## src/rtl/isif_frame_arb_pkg.sv

```systemverilog
// Shared definitions for the two-source ISIF frame arbiter: FSM state
// encodings, the default per-frame beat limit and the beat counter width.
package isif_frame_arb_pkg;

    typedef enum logic [1:0] {
        IDLE   = 2'd0,
        GRANT0 = 2'd1,
        GRANT1 = 2'd2,
        FLUSH  = 2'd3
    } arb_state_e;

    // Largest frame, in beats, forwarded before a last is forced.
    localparam int ARB_MAX_BEATS = 2048;

    // Beat counter width; wide enough to count up to ARB_MAX_BEATS-1.
    localparam int BEAT_CNT_W = 11;

endpackage

```

## src/rtl/isif_frame_arb_rr_pick2.sv

```systemverilog
// Two-way round-robin pick: chooses which requesting source gets the next
// grant, favouring the one that was not served most recently.
module rr_pick2 (
    input  logic [1:0] req,
    input  logic       last_served,
    output logic       grant_idx,
    output logic       grant_valid
);

    // Lone requester wins outright; on a tie the source not served last wins.
    always_comb begin
        grant_valid = |req;
        grant_idx   = 1'b0;
        if (req == 2'b11) begin
            grant_idx = ~last_served;
        end else if (req[1]) begin
            grant_idx = 1'b1;
        end
    end

endmodule

```

## src/rtl/isif_frame_arb.sv

```systemverilog
// Frame-level arbiter between two ISIF FIFO sources feeding one convertor.
// A grant is held for a whole frame; frames longer than MAX_BEATS are cut
// with a forced last and flagged, the remainder becoming a new frame.
module isif_frame_arb
    import isif_frame_arb_pkg::*;
#(
    parameter int TBITS     = 64,
    parameter int TBYTE     = 8,
    parameter int MAX_BEATS = ARB_MAX_BEATS
) (
    input  logic             clk,
    input  logic             reset,

    input  logic [TBITS-1:0] s0_isif_data,
    input  logic [TBYTE-1:0] s0_isif_strb,
    input  logic             s0_isif_last,
    input  logic             s0_isif_empty_n,
    output logic             s0_isif_read,

    input  logic [TBITS-1:0] s1_isif_data,
    input  logic [TBYTE-1:0] s1_isif_strb,
    input  logic             s1_isif_last,
    input  logic             s1_isif_empty_n,
    output logic             s1_isif_read,

    output logic [TBITS-1:0] m_isif_data,
    output logic [TBYTE-1:0] m_isif_strb,
    output logic             m_isif_last,
    output logic             m_isif_user,
    output logic             m_isif_empty_n,
    input  logic             m_isif_read,

    input  logic             arb_enable,
    output logic [1:0]       current_state,
    output logic [15:0]      frame_cnt0,
    output logic [15:0]      frame_cnt1,
    output logic             err_overlen
);

    localparam logic [BEAT_CNT_W-1:0] LAST_BEAT = BEAT_CNT_W'(MAX_BEATS - 1);

    arb_state_e            state_q;
    arb_state_e            state_d;
    logic                  last_served_q;
    logic [BEAT_CNT_W-1:0] beat_cnt_q;
    logic [15:0]           frame_cnt0_q;
    logic [15:0]           frame_cnt1_q;
    logic                  err_overlen_q;

    logic                  pick_idx;
    logic                  pick_valid;
    logic                  forced_last;
    logic                  src_last;
    logic                  beat_take;
    logic                  frame_done;
    logic                  overlen_cut;

    rr_pick2 u_pick (
        .req         ({s1_isif_empty_n, s0_isif_empty_n}),
        .last_served (last_served_q),
        .grant_idx   (pick_idx),
        .grant_valid (pick_valid)
    );

    // Next-state, word mux and FIFO pops; everything is quiet while reset is held.
    always_comb begin
        state_d        = state_q;
        m_isif_data    = '0;
        m_isif_strb    = '0;
        m_isif_last    = 1'b0;
        m_isif_user    = 1'b0;
        m_isif_empty_n = 1'b0;
        s0_isif_read   = 1'b0;
        s1_isif_read   = 1'b0;
        src_last       = 1'b0;
        forced_last    = (beat_cnt_q == LAST_BEAT);

        if (!reset) begin
            case (state_q)
                IDLE: begin
                    if (arb_enable && pick_valid) begin
                        state_d = pick_idx ? GRANT1 : GRANT0;
                    end
                end
                GRANT0: begin
                    m_isif_data    = s0_isif_data;
                    m_isif_strb    = s0_isif_strb;
                    src_last       = s0_isif_last;
                    m_isif_last    = s0_isif_last | forced_last;
                    m_isif_user    = 1'b0;
                    m_isif_empty_n = s0_isif_empty_n;
                    s0_isif_read   = m_isif_read & s0_isif_empty_n;
                    if (m_isif_read && s0_isif_empty_n && m_isif_last) begin
                        state_d = FLUSH;
                    end
                end
                GRANT1: begin
                    m_isif_data    = s1_isif_data;
                    m_isif_strb    = s1_isif_strb;
                    src_last       = s1_isif_last;
                    m_isif_last    = s1_isif_last | forced_last;
                    m_isif_user    = 1'b1;
                    m_isif_empty_n = s1_isif_empty_n;
                    s1_isif_read   = m_isif_read & s1_isif_empty_n;
                    if (m_isif_read && s1_isif_empty_n && m_isif_last) begin
                        state_d = FLUSH;
                    end
                end
                FLUSH: begin
                    state_d = IDLE;
                end
                default: begin
                    state_d = IDLE;
                end
            endcase
        end

        beat_take   = m_isif_read & m_isif_empty_n;
        frame_done  = beat_take & m_isif_last;
        overlen_cut = frame_done & forced_last & ~src_last;
    end

    // FSM state register.
    always_ff @(posedge clk) begin
        if (reset) begin
            state_q <= IDLE;
        end else begin
            state_q <= state_d;
        end
    end

    // Beat counting, round-robin history, frame counters and the sticky overlength flag.
    always_ff @(posedge clk) begin
        if (reset) begin
            last_served_q <= 1'b1;
            beat_cnt_q    <= '0;
            frame_cnt0_q  <= '0;
            frame_cnt1_q  <= '0;
            err_overlen_q <= 1'b0;
        end else begin
            if ((state_q != GRANT0 && state_q != GRANT1) || frame_done) begin
                beat_cnt_q <= '0;
            end else if (beat_take) begin
                beat_cnt_q <= beat_cnt_q + BEAT_CNT_W'(1);
            end

            if (frame_done) begin
                last_served_q <= (state_q == GRANT1);
                if (state_q == GRANT1) begin
                    frame_cnt1_q <= frame_cnt1_q + 16'd1;
                end else begin
                    frame_cnt0_q <= frame_cnt0_q + 16'd1;
                end
            end

            if (overlen_cut) begin
                err_overlen_q <= 1'b1;
            end
        end
    end

    assign current_state = reset ? 2'd0 : 2'(state_q);
    assign frame_cnt0    = frame_cnt0_q;
    assign frame_cnt1    = frame_cnt1_q;
    assign err_overlen   = err_overlen_q;

endmodule

```

## config.mk

```make
export PLATFORM = asap7
export DESIGN_NAME = isif_frame_arb
export DESIGN_NICKNAME = d
export VERILOG_FILES = /design/src/rtl/isif_frame_arb_pkg.sv /design/src/rtl/isif_frame_arb_rr_pick2.sv /design/src/rtl/isif_frame_arb.sv
export SDC_FILE = /design/constraint.sdc
export NUM_CORES = 1
export LEC_CHECK = 0
export ABC_AREA = 1
export BUFFER_PORTS_ARGS = -buffer_cell BUFx2_ASAP7_75t_R
export CAP_MARGIN = 20
export CORE_ASPECT_RATIO = 0.8
export CORE_UTILIZATION = 27
export CORNER = WC
export CTS_CLUSTER_DIAMETER = 50
export CTS_CLUSTER_SIZE = 20
export DETAILED_ROUTE_END_ITERATION = 10
export GPL_ROUTABILITY_DRIVEN = 0
export SKIP_LAST_GASP = 1
export SLEW_MARGIN = 20
export SYNTH_ARGS = -nofsm -noshare
export SYNTH_HDL_FRONTEND = slang
export SYNTH_SLANG_ARGS = --single-unit
```

## constraint.sdc

```tcl
# times in ps, capacitances in fF
create_clock -name clk -period 1145 [get_ports clk]
set_clock_uncertainty 10 [all_clocks]
set_input_delay 114.5 -clock clk [delete_from_list [all_inputs] [get_ports clk]]
set_output_delay 114.5 -clock clk [all_outputs]
set_load 10 [all_outputs]
```

**Word level (Yosys, flattened, before mapping)**

Cells that the tools add are included.

- Flip-flop bits (word level): 47
- Bits of input ports: 152
- Output and inout port bits: 112
- Word-level logic and storage cells: 67

- Add/subtract/negate cells: 3
- Equality and inequality tests: 10
- Mux-type cells: 24
- Bitwise operators: 11
- Reduce and logical (&&, ||, !) cells: 13

Operators by type and width:

| operator | number |
|---|---|
| $pmux 64 s2 | 1 |
| $mux 64 | 1 |
| $add 16x1->16 const B | 2 |
| $pmux 8 s2 | 1 |
| $add 11x1->11 const B | 1 |
| $eq 11x11->1 const B | 1 |
| $mux 1 | 11 |
| $mux 2 | 5 |
| $mux 8 | 1 |
| $ne 2x2->1 const B | 4 |
| $pmux 2 s4 | 1 |
| $and 1x1->1 | 6 |
| $eq 2x2->1 const B | 3 |
| $logic_and 1x1->1 | 6 |
| $pmux 1 s2 | 3 |
| $reduce_and 2->1 | 2 |
| $reduce_or 2->1 | 2 |
| $not 1->1 | 3 |
| $reduce_and 3->1 | 1 |
| $eq 2x1->1 const B | 1 |
| $logic_not 2->1 | 1 |
| $ne 2x1->1 const B | 1 |
| $or 1x1->1 | 2 |
| $logic_or 1x1->1 | 1 |

**Depth between registers and ports, before layout**

Gate-level depths: netlist (run 1).

- Depth in word-level cells: 7
- Gate-level depth with buffers: 11
- Mapped depth without buffers: 9

**Hierarchy**

From an unflattened synthesis (run 1), not the netlist that was laid out.

- Cell total of the unflattened synthesis: 561
- Area total of the unflattened synthesis: 62.738 µm²

By module, submodules not included:

| module | instances | cells an instance | area each (µm²) |
|---|---|---|---|
| isif_frame_arb | 1 | 558 | 62.475 |
| rr_pick2 | 1 | 3 | 0.262 |

**Worst setup path before layout (run 1)**

OpenSTA, ideal clock, no wires.

- Path kind: input to output
- Start point: input port reset
- End point: output port m_isif_data[54]
- Arrival: 471.2 ps
- Data required time: 1020.5 ps
- Slack: 549.3 ps
- Stages on the path: 7
- Buffers on the path: 4
- Cell sequence: BUFx6f NOR2x2 AND2x2 BUFx2 BUFx2 AO32x1 BUFx2

- Longest elaborated chain between the ends: 1

RTL lines:

| element | line | text |
|---|---|---|
| start: declaration | isif_frame_arb.sv:12 | `input logic reset,` |
| $mux 64 | isif_frame_arb.sv:78 | `if (!reset) begin` |
| end: declaration | isif_frame_arb.sv:26 | `output logic [TBITS-1:0] m_isif_data,` |

No other way between the ends.

**Worst setup path after layout (run 1)**

- Start point: register state_q[1]
- End point: output port m_isif_strb[7]

- Longest elaborated chain between the ends: 3
- Elaborated cells on any way between the ends: 4
- Classes of those cells: 2 x eq/ne; 2 x mux

RTL lines:

| element | line | text |
|---|---|---|
| start: declaration | isif_frame_arb.sv:42 | `arb_state_e state_q;` |
| start signal: assignment | isif_frame_arb.sv:128 | `state_q <= state_d;` |
| $eq 2x2->1 / $eq 2x1->1 (equally long branches) | isif_frame_arb.sv:79 | `case (state_q)` |
| $pmux 8 s2 (*) | isif_frame_arb.sv:79 |  |
| $mux 8 (*) | isif_frame_arb.sv:78 |  |
| end: declaration | isif_frame_arb.sv:27 | `output logic [TBYTE-1:0] m_isif_strb,` |

Mark *: on every way between the ends. The rest lies on a longest branch, timed or not.

==> results of run 1 <==
==> state kept, by name, indices dropped and copies added, names as in the netlist <==
signal / count
state_q: 2
frame_cnt0: 16
last_served_q: 1
frame_cnt1: 16
err_overlen: 1
beat_cnt_q: 11
==> cells by family (layout without fill, tap and decap cells) <==
| logic type | after synthesis | count (layout) | synth area share (%) |
|---|---|---|---|
| simple gates | 173 | 173 | 28.3 |
| buf+inv | 169 | 336 | 17.6 |
| compound gates | 145 | 145 | 26.2 |
| flops | 47 | 47 | 21.5 |
| xor+xnor | 25 | 25 | 6.30 |
==> power by group through the flow <==
stage	Clock (W)	Combinational [W]	Sequential, W
after detailed placement	0	0.0000921	0.0000450
after floorplan	0	0.0000861	0.0000415
after global placement	0	0.0000919	0.0000450
final	0.0000283	0.0000921	0.0000433
after CTS	0.0000288	0.0000924	0.0000433
after global routing	0.0000299	0.0000948	0.0000436
==> placed cells by master, fill, tap and decap left out, types with 2 or more instances in the layout <==
cell	synthesis	layout
NOR3x1	6	6
XOR2x2	22	22
OAI21x1	17	17
NAND2x1	60	60
BUFx2	104	269
INVx3	1	2
AND2x2	12	12
BUFx4	0	5
NAND3x1	27	27
AND3x1	6	6
NOR2x2	4	4
NOR2x1	42	42
AND4x1	5	5
AOI21x1	38	38
OA21x2	6	6
XNOR2x2	3	3
OR3x1	6	6
AO21x1	9	9
NAND2x2	3	3
DFFHQNx1	47	46
INVx1	55	55
AO32x1	73	73
==> critical path, cell delays in order (launching register included) <==
cell	delay (ps)
DFFHQNx3	193
NOR2x2	32
AND2x2	102
BUFx2	123
AO32x1	71
BUFx2	65
==> cell usage after synthesis (9+ instances only) <==
library cell,count
OAI21x1,17
BUFx2,104
XOR2x2,22
AND2x2,12
NAND2x1,60
INVx1,55
DFFHQNx1,47
NAND3x1,27
NOR2x1,42
AOI21x1,38
AO21x1,9
AO32x1,73
==> per-layer routing <==
layer	vias up	GRT usage (%)
M1	2190	-
M2	2869	15.5
M3	404	12.3
M4	230	4.08
M5	2	4.24
M6	0	0
M7	-	0
==> final cells by class <==
type | instances | area [µm²]
Clock buffer | 6 | 0.948
Tap cell | 100 | 2.92
Fill cell | 1126 | 152
Inverter | 56 | 2.48
Clock inverter | 2 | 0.394
Multi-Input combinational cell | 343 | 38.8
Timing Repair Buffer | 272 | 20.0
Sequential cell | 47 | 13.7
==> worst paths after layout <==
path	end	slack, ps	cells past startpoint
setup / recovery	m_isif_strb[7]	338	5
hold / removal	state_q[1]	41	2
setup reg to reg	frame_cnt1[0]	412	9
hold reg to reg	frame_cnt0[8]	84	1
==> stage by stage <==
stage          total power, W  hold WS [ps]  std cells
6_report             0.000164          40.6        826
5_1_grt              0.000168          39.2        826
4_1_cts              0.000164          39.7        826
3_5_place_dp         0.000137          83.8        818
3_3_place_gp         0.000137          84.1        816
2_1_floorplan        0.000128          77.5        559
==> results.md, run 1 <==
- Port bufs: 263
- Routed M2 length: 684 µm
- Period minus WS final: 807 ps
- Die width: 19.2 µm
- Register area share after synthesis: 21.5%
- I/O pins: 264
- Cell accounting for the most synthesized area: DFFHQNx1
- DR WL M3: 752 µm
- Setup crit end kind: output pin
- Synth Net Count: 711
- RSZ-0062 raised after global routing: false
- Share of cells above drive strength 1: 45.9%
- Clk network pwr share: 17.3%
- Syn Std Cell Area: 63.7 µm²
- CP Launch Type: register
- NumNets Final: 877
- Total track usage: 7.27%
- Number of diodes: 0
- Mapped Avg Cell Area: 0.114 µm²
- Hold_buf cts: 0
- Setup violations, final: 0
- WP data arrival: 683 ps
- Ys Warns: 1
- Via density: 6.89
- Clock Sinks: 47
- Final ANT Viol Nets: 0
- Yosys reg bits: 47
- 1st-iter DRT viols: 158
- Detail Route M4 WL: 205 µm
- Wire length of the first global-routing pass: 2.78 mm
- Routed WL: 1.89 mm
- Vert. Die Dim: 15.7 µm
- Total of max-cap violations: 0
- Peak VDD IR: 0.629 mV
- Pre-antenna DRT Iters: 4
- P_int: 0.0000789 W
- Slew @ Worst Pin: 240 ps
- Crit path from: state_q[1]
- Switch share: 51.2%
- H-Tree Depth: 2
- Slew margin rel.: 24.9%
- CP max FO: 48
- Number of global-route vias before repair: 5,278
- Post-CTS resize count: 0
- Post-detail-place hpwl: 1.53 mm
- Max Slew Vio Count: 0
- Ratio of final minimum period to clock period: 70.5%
- Psw: 0.0000838 W
- Leakage power: 1040 nW
- Seq pwr share: 26.5%
- Cell variety after synth: 27
- Cell Pwr Density: 2070 mW/mm²
- Gate power share: 56.2%
- DP Worst Slack: 414 ps
- Top cells by area, synth: DFFHQNx1 22%, AO32x1 13%, BUFx2 12%
- Worst hold path class: input pin to register
- Largest net degree at the start of global routing: 75
- Routed vias: 5,695
- PnR worst setup slack: 338 ps
- Fmax: 1240 MHz
- Synth top area share: 21.5%
- CTS tree: built
- Design Area, Final: 79.3 µm²
- Asr flop ratio synth: 0%
- Die footprint: 302 µm²
- WL per Instance: 2.29 µm
- Synth-to-Final Area Change: 24.5%
- Setup Buffers After CTS: 0
- Starting Density: 27.5%
- Hold Violations, Final: 0
- Area after DPL: 77.9 µm²
- Num CTS Buffers: 5
- DRC viols: 0
- Worst reg2reg startpoint: state_q[1]
- Setup TNS: 0 ps
- CTS Root Cell: BUFx4
- Worst Path Required: 1021 ps
- Layout Utilization: 34.3%
- Post-Synthesis Cells: 559
- Synth Flop Type: DFFHQNx1
- Clock Path Buffers: 2
- Outcome: finished, final reports clean
- Overflow after GRT: 0
- Core Rows: 50
- Crit Path Class: register to output pin
- Clk Latency, worst-skew pair: 88 ps
- Clock transition at path regs: 47 ps
- Hold Path Origin: reset
- Core area: 231 µm²
No activity file was read; power rests on OpenSTA's default activity.
==> run 2: changes to the inputs <==
- clock period: 1145 -> 820 ps (I/O delays scaled with it)
==> run 2 against run 1 <==
  * Via count increased by 1.9%
  * Register-to-register slack lost 220 ps
  * Sequential share of layout area about the same
  * Sequential power grew 30%
==> results.md, run 2 (synthesized netlist as in run 1, its figures left out) <==
- 1st-iter DRT viols: 130 (-18%)
- Outcome: finished, final reports clean
- I/O pins: 264 (unchanged)
- Detail Route M4 WL: 203 µm (-0.98%)
- WL per Instance: 2.33 µm (+1.6%)
- Num CTS Buffers: 5 (unchanged)
- Largest net degree at the start of global routing: 78 (+4.0%)
- Setup violations, final: 0 (unchanged)
- Wire length of the first global-routing pass: 2.83 mm (+1.8%)
- Slew @ Worst Pin: 236 ps (-4.79 ps)
- Worst hold path class: input pin to register
- Pre-antenna DRT Iters: 4 (unchanged)
- Share of cells above drive strength 1: 46.0% (+0.15 points)
- WP data arrival: 563 ps (-119 ps)
- Critical path's top delay family: buffers and inverters
- Worst Path Required: 728 ps (-292 ps)
- Clock transition at path regs: 42 ps (-5 ps)
- Post-detail-place hpwl: 1.54 mm (+1.0%)
- Total of max-cap violations: 0 (unchanged)
- Ratio of final minimum period to clock period: 79.9%
- Vert. Die Dim: 15.7 µm (unchanged)
- Starting Density: 27.5% (unchanged)
- DR WL M3: 769 µm (+2.3%)
- Peak VDD IR: 0.801 mV (+27%)
- Period minus WS final: 655 ps
- Cell Pwr Density: 2850 mW/mm² (+38%)
- Synth-to-Final Area Change: 24.8%
- Die width: 19.2 µm (unchanged)
- Die footprint: 302 µm² (unchanged)
- Setup crit end kind: output pin
- Hold_buf cts: 0 (unchanged)
- Core area: 231 µm² (unchanged)
- Most common cell after layout, fill and taps aside: BUFx2
- Port bufs: 263 (unchanged)
- Via density: 7.01 (+1.7%)
- Post-CTS resize count: 0 (unchanged)
- Setup Buffers After CTS: 0 (unchanged)
- CP bufs+invs: 2 (unchanged)
- RSZ-0062 raised after global routing: false
- Setup TNS: 0 ps (unchanged)
- Clock Path Buffers: 2 (unchanged)
- Clock Sinks: 47 (unchanged)
- Clk Latency, worst-skew pair: 85 ps (-3 ps)
- Final ANT Viol Nets: 0 (unchanged)
- Crit Path Class: register to output pin
- Overflow after GRT: 0 (unchanged)
- CTS tree: built
- DRC viols: 0 (unchanged)
- CP Launch Type: register
- Routed WL: 1.93 mm (+1.8%)
- CTS Root Cell: BUFx4
- Core Rows: 50 (unchanged)
- Routed vias: 5,806 (+1.9%)
- Hold WS: 12.1 ps (-28.5 ps)
- Max incr delay on CP: 123 ps (-69 ps)
- Number of global-route vias before repair: 5,402 (+2.3%)
- Fmax: 1530 MHz
- Slew margin rel.: 26.4% (+1.5 points)
- Crit-path slowest cell: DFFHQNx3
- CP max FO: 43 (-10%)
- Top Metal Used: M5
- Most frequent cells in the layout: 268 x BUFx2, 73 x AO32x1, 60 x NAND2x1
- Number of diodes: 0 (unchanged)
- Max Slew Vio Count: 0 (unchanged)
- Routed M2 length: 716 µm (+4.7%)
- NumNets Final: 879 (+0.23%)
- H-Tree Depth: 2 (unchanged)
- Worst path cell trace: NOR2x2, AND2x2, BUFx3, AO32x1, BUFx2
- Leakage power: 1050 nW (+1.2%)
- Total track usage: 7.39% (+0.12 points)
- Hold Violations, Final: 0 (unchanged)
[run 2: through the flow]
step	cell area, µm²	utilization [%]	instances	setup WS (ps)	power, W
floorplan	63.7	-	559	283	0.000178
detailed placement	78.0	33.8	818	162	0.000192
global placement	77.6	33.6	816	170	0.000192
CTS	78.9	34.2	826	165	0.000223
global route	79.4	34.4	828	141	0.000233
finish	79.4	34.4	828	165	0.000227
[run 2: final cells by class]
class,instances,area [µm²]
fill,1147,152
multi-input combinational,343,38.8
timing repair buffer,274,20.7
sequential,47,13.7
tap,100,2.92
inverter,56,2.48
clock buffer,8,0.904
[run 2: per-layer routing]
metal  vias to the layer above  GRT usage, %
M7                           -             0
M6                           0             0
M5                           0          3.98
M4                         222          3.67
M3                         441          12.5
M2                        2949          16.4
M1                        2194             -
[run 2: worst paths after layout]
kind / startpoint / endpoint / slack [ps] / cells past startpoint
hold / removal: reset / state_q[1] / 12 / 2
setup reg to reg: state_q[0] / err_overlen / 187 / 8
hold reg to reg: frame_cnt0[8] / frame_cnt0[8] / 82 / 1
setup / recovery: state_q[1] / m_isif_data[23] / 165 / 5
[run 2: worst reg2reg max path, delay by kind of cell (launching register included)]
family,cells,stage delay [ps]
AOI/OAI and AO/OA,3,126
and+or+nand+nor,3,135
buffers and inverters,2,230
DFF,1,114
[run 2: where the power goes]
part | internal, W | switching, W
clock network | 0.0000153 | 0.0000178
registers | 0.0000549 | 0.00000123
logic | 0.0000394 | 0.0000968
==> run 3: changes to the inputs <==
- ABC_AREA: 1 -> 0
- clock period: 820 -> 605 ps (I/O delays scaled with it)
==> run 3 against run 2 <==
  * Worst hold slack got worse by 0.32 ps
  * Critical path depth did not move
  * Wire length fell by 14%
  * Power fell by 1.6%
  * Die area fell by 20%
  * Synthesized cell count fell by 29%
  * Register-to-register slack got worse by 88 ps
  * Critical endpoint is now m_isif_last
  * Critical path type unchanged
  * Global-route usage rose by 0.46 points
  * Largest power group unchanged
  * Count of clock-buffer cells in the layout fell by 1
  * Flip-flop and latch count did not move
==> results.md, run 3 <==
- H-Tree Depth: 2 (unchanged)
- Stages on worst setup path: 5 (unchanged)
- Clock Sinks: 47 (unchanged)
- Share of cells above drive strength 1: 53.7% (+7.6 points)
- Overflow after GRT: 0 (unchanged)
- Max Slew Vio Count: 0 (unchanged)
- Slew margin rel.: 43.3% (+17 points)
- Vert. Die Dim: 14.1 µm (-11%)
- Asr flop ratio synth: 0% (unchanged)
- Post-detail-place hpwl: 1.39 mm (-9.5%)
- Worst reg2reg startpoint: beat_cnt_q[5]
- Clk Latency, worst-skew pair: 85 ps (about the same)
- Post-Synthesis Cells: 399 (-29%)
- RSZ-0062 raised after global routing: false
- End of the critical path: m_isif_last
- Routed vias: 5,069 (-13%)
- Port bufs: 263 (unchanged)
- CTS Root Cell: BUFx4
- Top cells by count, synth: 74 x AO22x1, 56 x INVx1, 47 x DFFHQNx1
- Fmax: 1740 MHz
- Flop2flop setup slack: 99 ps (-88 ps)
- Critical path's top delay family: simple AND/OR/NAND/NOR gates
- Worst Reg-to-Reg Cells: 5 (-3)
- P_int: 0.000123 W (+12%)
- Starting Density: 27.5% (-0.052 points)
- Gate power share: 48.9% (-12 points)
- WP data arrival: 504 ps (-59 ps)
- Largest net degree at the start of global routing: 45 (-42%)
- Psw: 0.0000994 W (-14%)
- Setup violations, final: 0 (unchanged)
- Seq pwr share: 33.2% (+8.4 points)
- Total chip power: 0.000223 W (-1.6%)
- Most common cell after layout, fill and taps aside: BUFx2
- Crit-path slowest cell: DFFHQNx1
- Mapped Avg Cell Area: 0.123 µm² (+7.9%)
- Core Rows: 44 (-12%)
- CP bufs+invs: 2 (unchanged)
- Setup crit end kind: output pin
- Clk network pwr share: 18.0% (+3.4 points)
- Peak VDD IR: 0.999 mV (+25%)
- Routed WL: 1.66 mm (-14%)
- CTS tree: built
- Synth Flop Type: DFFHQNx1
- RR Endpoint: frame_cnt1[11]
- Area after DPL: 68.5 µm² (-12%)
- Most frequent cells in the layout: 269 x BUFx2, 74 x AO22x1, 55 x INVx1
- 1st-iter DRT viols: 135 (+3.8%)
- Hold_buf cts: 0 (unchanged)
- Worst Path Required: 535 ps (-194 ps)
- Worst hold path class: input pin to register
- Total of max-cap violations: 0 (unchanged)
- Cell accounting for the most synthesized area: DFFHQNx1
- Setup TNS: 0 ps (unchanged)
- Via density: 6.95 (-0.84%)
- Die footprint: 240 µm² (-20%)
- Outcome: finished, final reports clean
- Cell Pwr Density: 3210 mW/mm² (+13%)
- Num CTS Buffers: 5 (unchanged)
- Leakage power: 946 nW (-9.8%)
- Syn Std Cell Area: 49.0 µm² (-23%)
- Design Area, Final: 69.3 µm² (-13%)
- Number of diodes: 0 (unchanged)
- Pre-antenna DRT Iters: 3 (-1)
- Register area share after synthesis: 28.0% (+6.4 points)
- NumNets Final: 792 (-9.9%)
- Core area: 178 µm² (-23%)
- Top-count cell post-synth: AO22x1
- Synth top area share: 28.0% (+6.4 points)
- Clock transition at path regs: 39 ps (-2 ps)
- CP max FO: 6 (-86%)
- Die width: 17.1 µm (-11%)
- Number of global-route vias before repair: 4,777 (-12%)
- Ys Warns: 1 (unchanged)
- Wire length of the first global-routing pass: 2.42 mm (-14%)
- Slew @ Worst Pin: 181 ps (-54.2 ps)
- Top cells by area, synth: DFFHQNx1 28%, AO22x1 20%, INVx1 5.0%
- Cell variety after synth: 35 (+30%)
- Synth-to-Final Area Change: 41.4%
- Switch share: 44.6% (-6.6 points)
- Synth Net Count: 551 (-23%)
- I/O pins: 264 (unchanged)
- Max incr delay on CP: 111 ps (-12 ps)
- Total track usage: 7.85% (+0.46 points)
- Yosys reg bits: 47 (unchanged)
- Final ANT Viol Nets: 0 (unchanged)
- Crit path from: beat_cnt_q[5]
- DRC viols: 0 (unchanged)
- Hold Violations, Final: 0 (unchanged)
- Clock Path Buffers: 2 (unchanged)
- CP Launch Type: register
- WL per Instance: 2.28 µm (-2.0%)
- Ratio of final minimum period to clock period: 95.0%
- Crit Path Class: register to output pin
- Worst path cell trace: OR5x2, INVx1, OA211x2, OR2x2, BUFx2
- Period minus WS final: 575 ps
==> run 3: changes by cell type after synthesis, sizes merged, moves of 22 or more <==
cell,change
BUF,-76
AO22,+74
AO32,-73
NAND2,-52
AOI21,-38
NOR2,-35
NAND3,-27
XOR2,-22
==> run 3: layer usage <==
metal / wire, µm / GRT usage (%) / up-vias
M7: 0 / 0 / -
M6: 0 / 0 / 0
M5: 174 / 4.23 / 0
M4: 245 / 3.79 / 167
M3: 700 / 14.7 / 403
M2: 544 / 15.9 / 2560
M1: - / - / 1939
==> run 3: how the worst min path moves through the flow <==
stage	startpoint	to	slack, ps	cells after the start
floorplan	err_overlen	err_overlen	64	1
global placement	err_overlen	err_overlen	75	1
detailed placement	err_overlen	err_overlen	75	1
CTS	reset	err_overlen	10	2
global route	reset	err_overlen	11	2
finish	reset	err_overlen	12	2
==> run 3: final cells by class <==
cell class / instances / area (µm²)
Tap cell: 88 / 2.57
Clock buffer: 7 / 0.700
Sequential cell: 47 / 13.7
Clock inverter: 1 / 0.102
Inverter: 56 / 2.46
Multi-Input combinational cell: 259 / 30.0
Fill cell: 886 / 109
Timing Repair Buffer: 271 / 19.8
==> run 3: power groups by stage <==
stage / clock network [W] / registers (W) / logic (W)
5_1_grt: 0.0000431 / 0.0000739 / 0.000112
6_report: 0.0000400 / 0.0000739 / 0.000109
4_1_cts: 0.0000407 / 0.0000739 / 0.000109
2_1_floorplan: 0 / 0.0000768 / 0.0000798
3_5_place_dp: 0 / 0.0000770 / 0.000109
3_3_place_gp: 0 / 0.0000770 / 0.000109
==> run 3: timing repair <==
item / 4_1_cts / 5_1_grt
setup buffers: 0 / 0
gates resized for setup: 0 / 2
endpoints found under the setup margin: 0 / 53
==> run 3: cell families (layout without fill, tap and decap cells) <==
group	after synthesis	after routing	share of synthesized area [%]
buffers and inverters	93	335	10.9
xor gates and xnor gates	14	14	4.67
and+or+nand+nor	124	124	24.8
DFF	47	47	28.0
AOI/OAI and AO/OA	121	121	31.7
==> run 3: stage by stage <==
| stage | std cells | util, % | hold WS, ps | setup slack [ps] |
|---|---|---|---|---|
| 2_1_floorplan | 399 | - | 64.5 | 123 |
| 3_3_place_gp | 721 | 38.4 | 74.5 | 103 |
| 3_5_place_dp | 721 | 38.4 | 75.3 | 99.8 |
| 4_1_cts | 729 | 38.9 | 9.76 | 6.53 |
| 5_1_grt | 729 | 38.9 | 11.0 | 8.44 |
| 6_report | 729 | 38.9 | 11.8 | 30.2 |
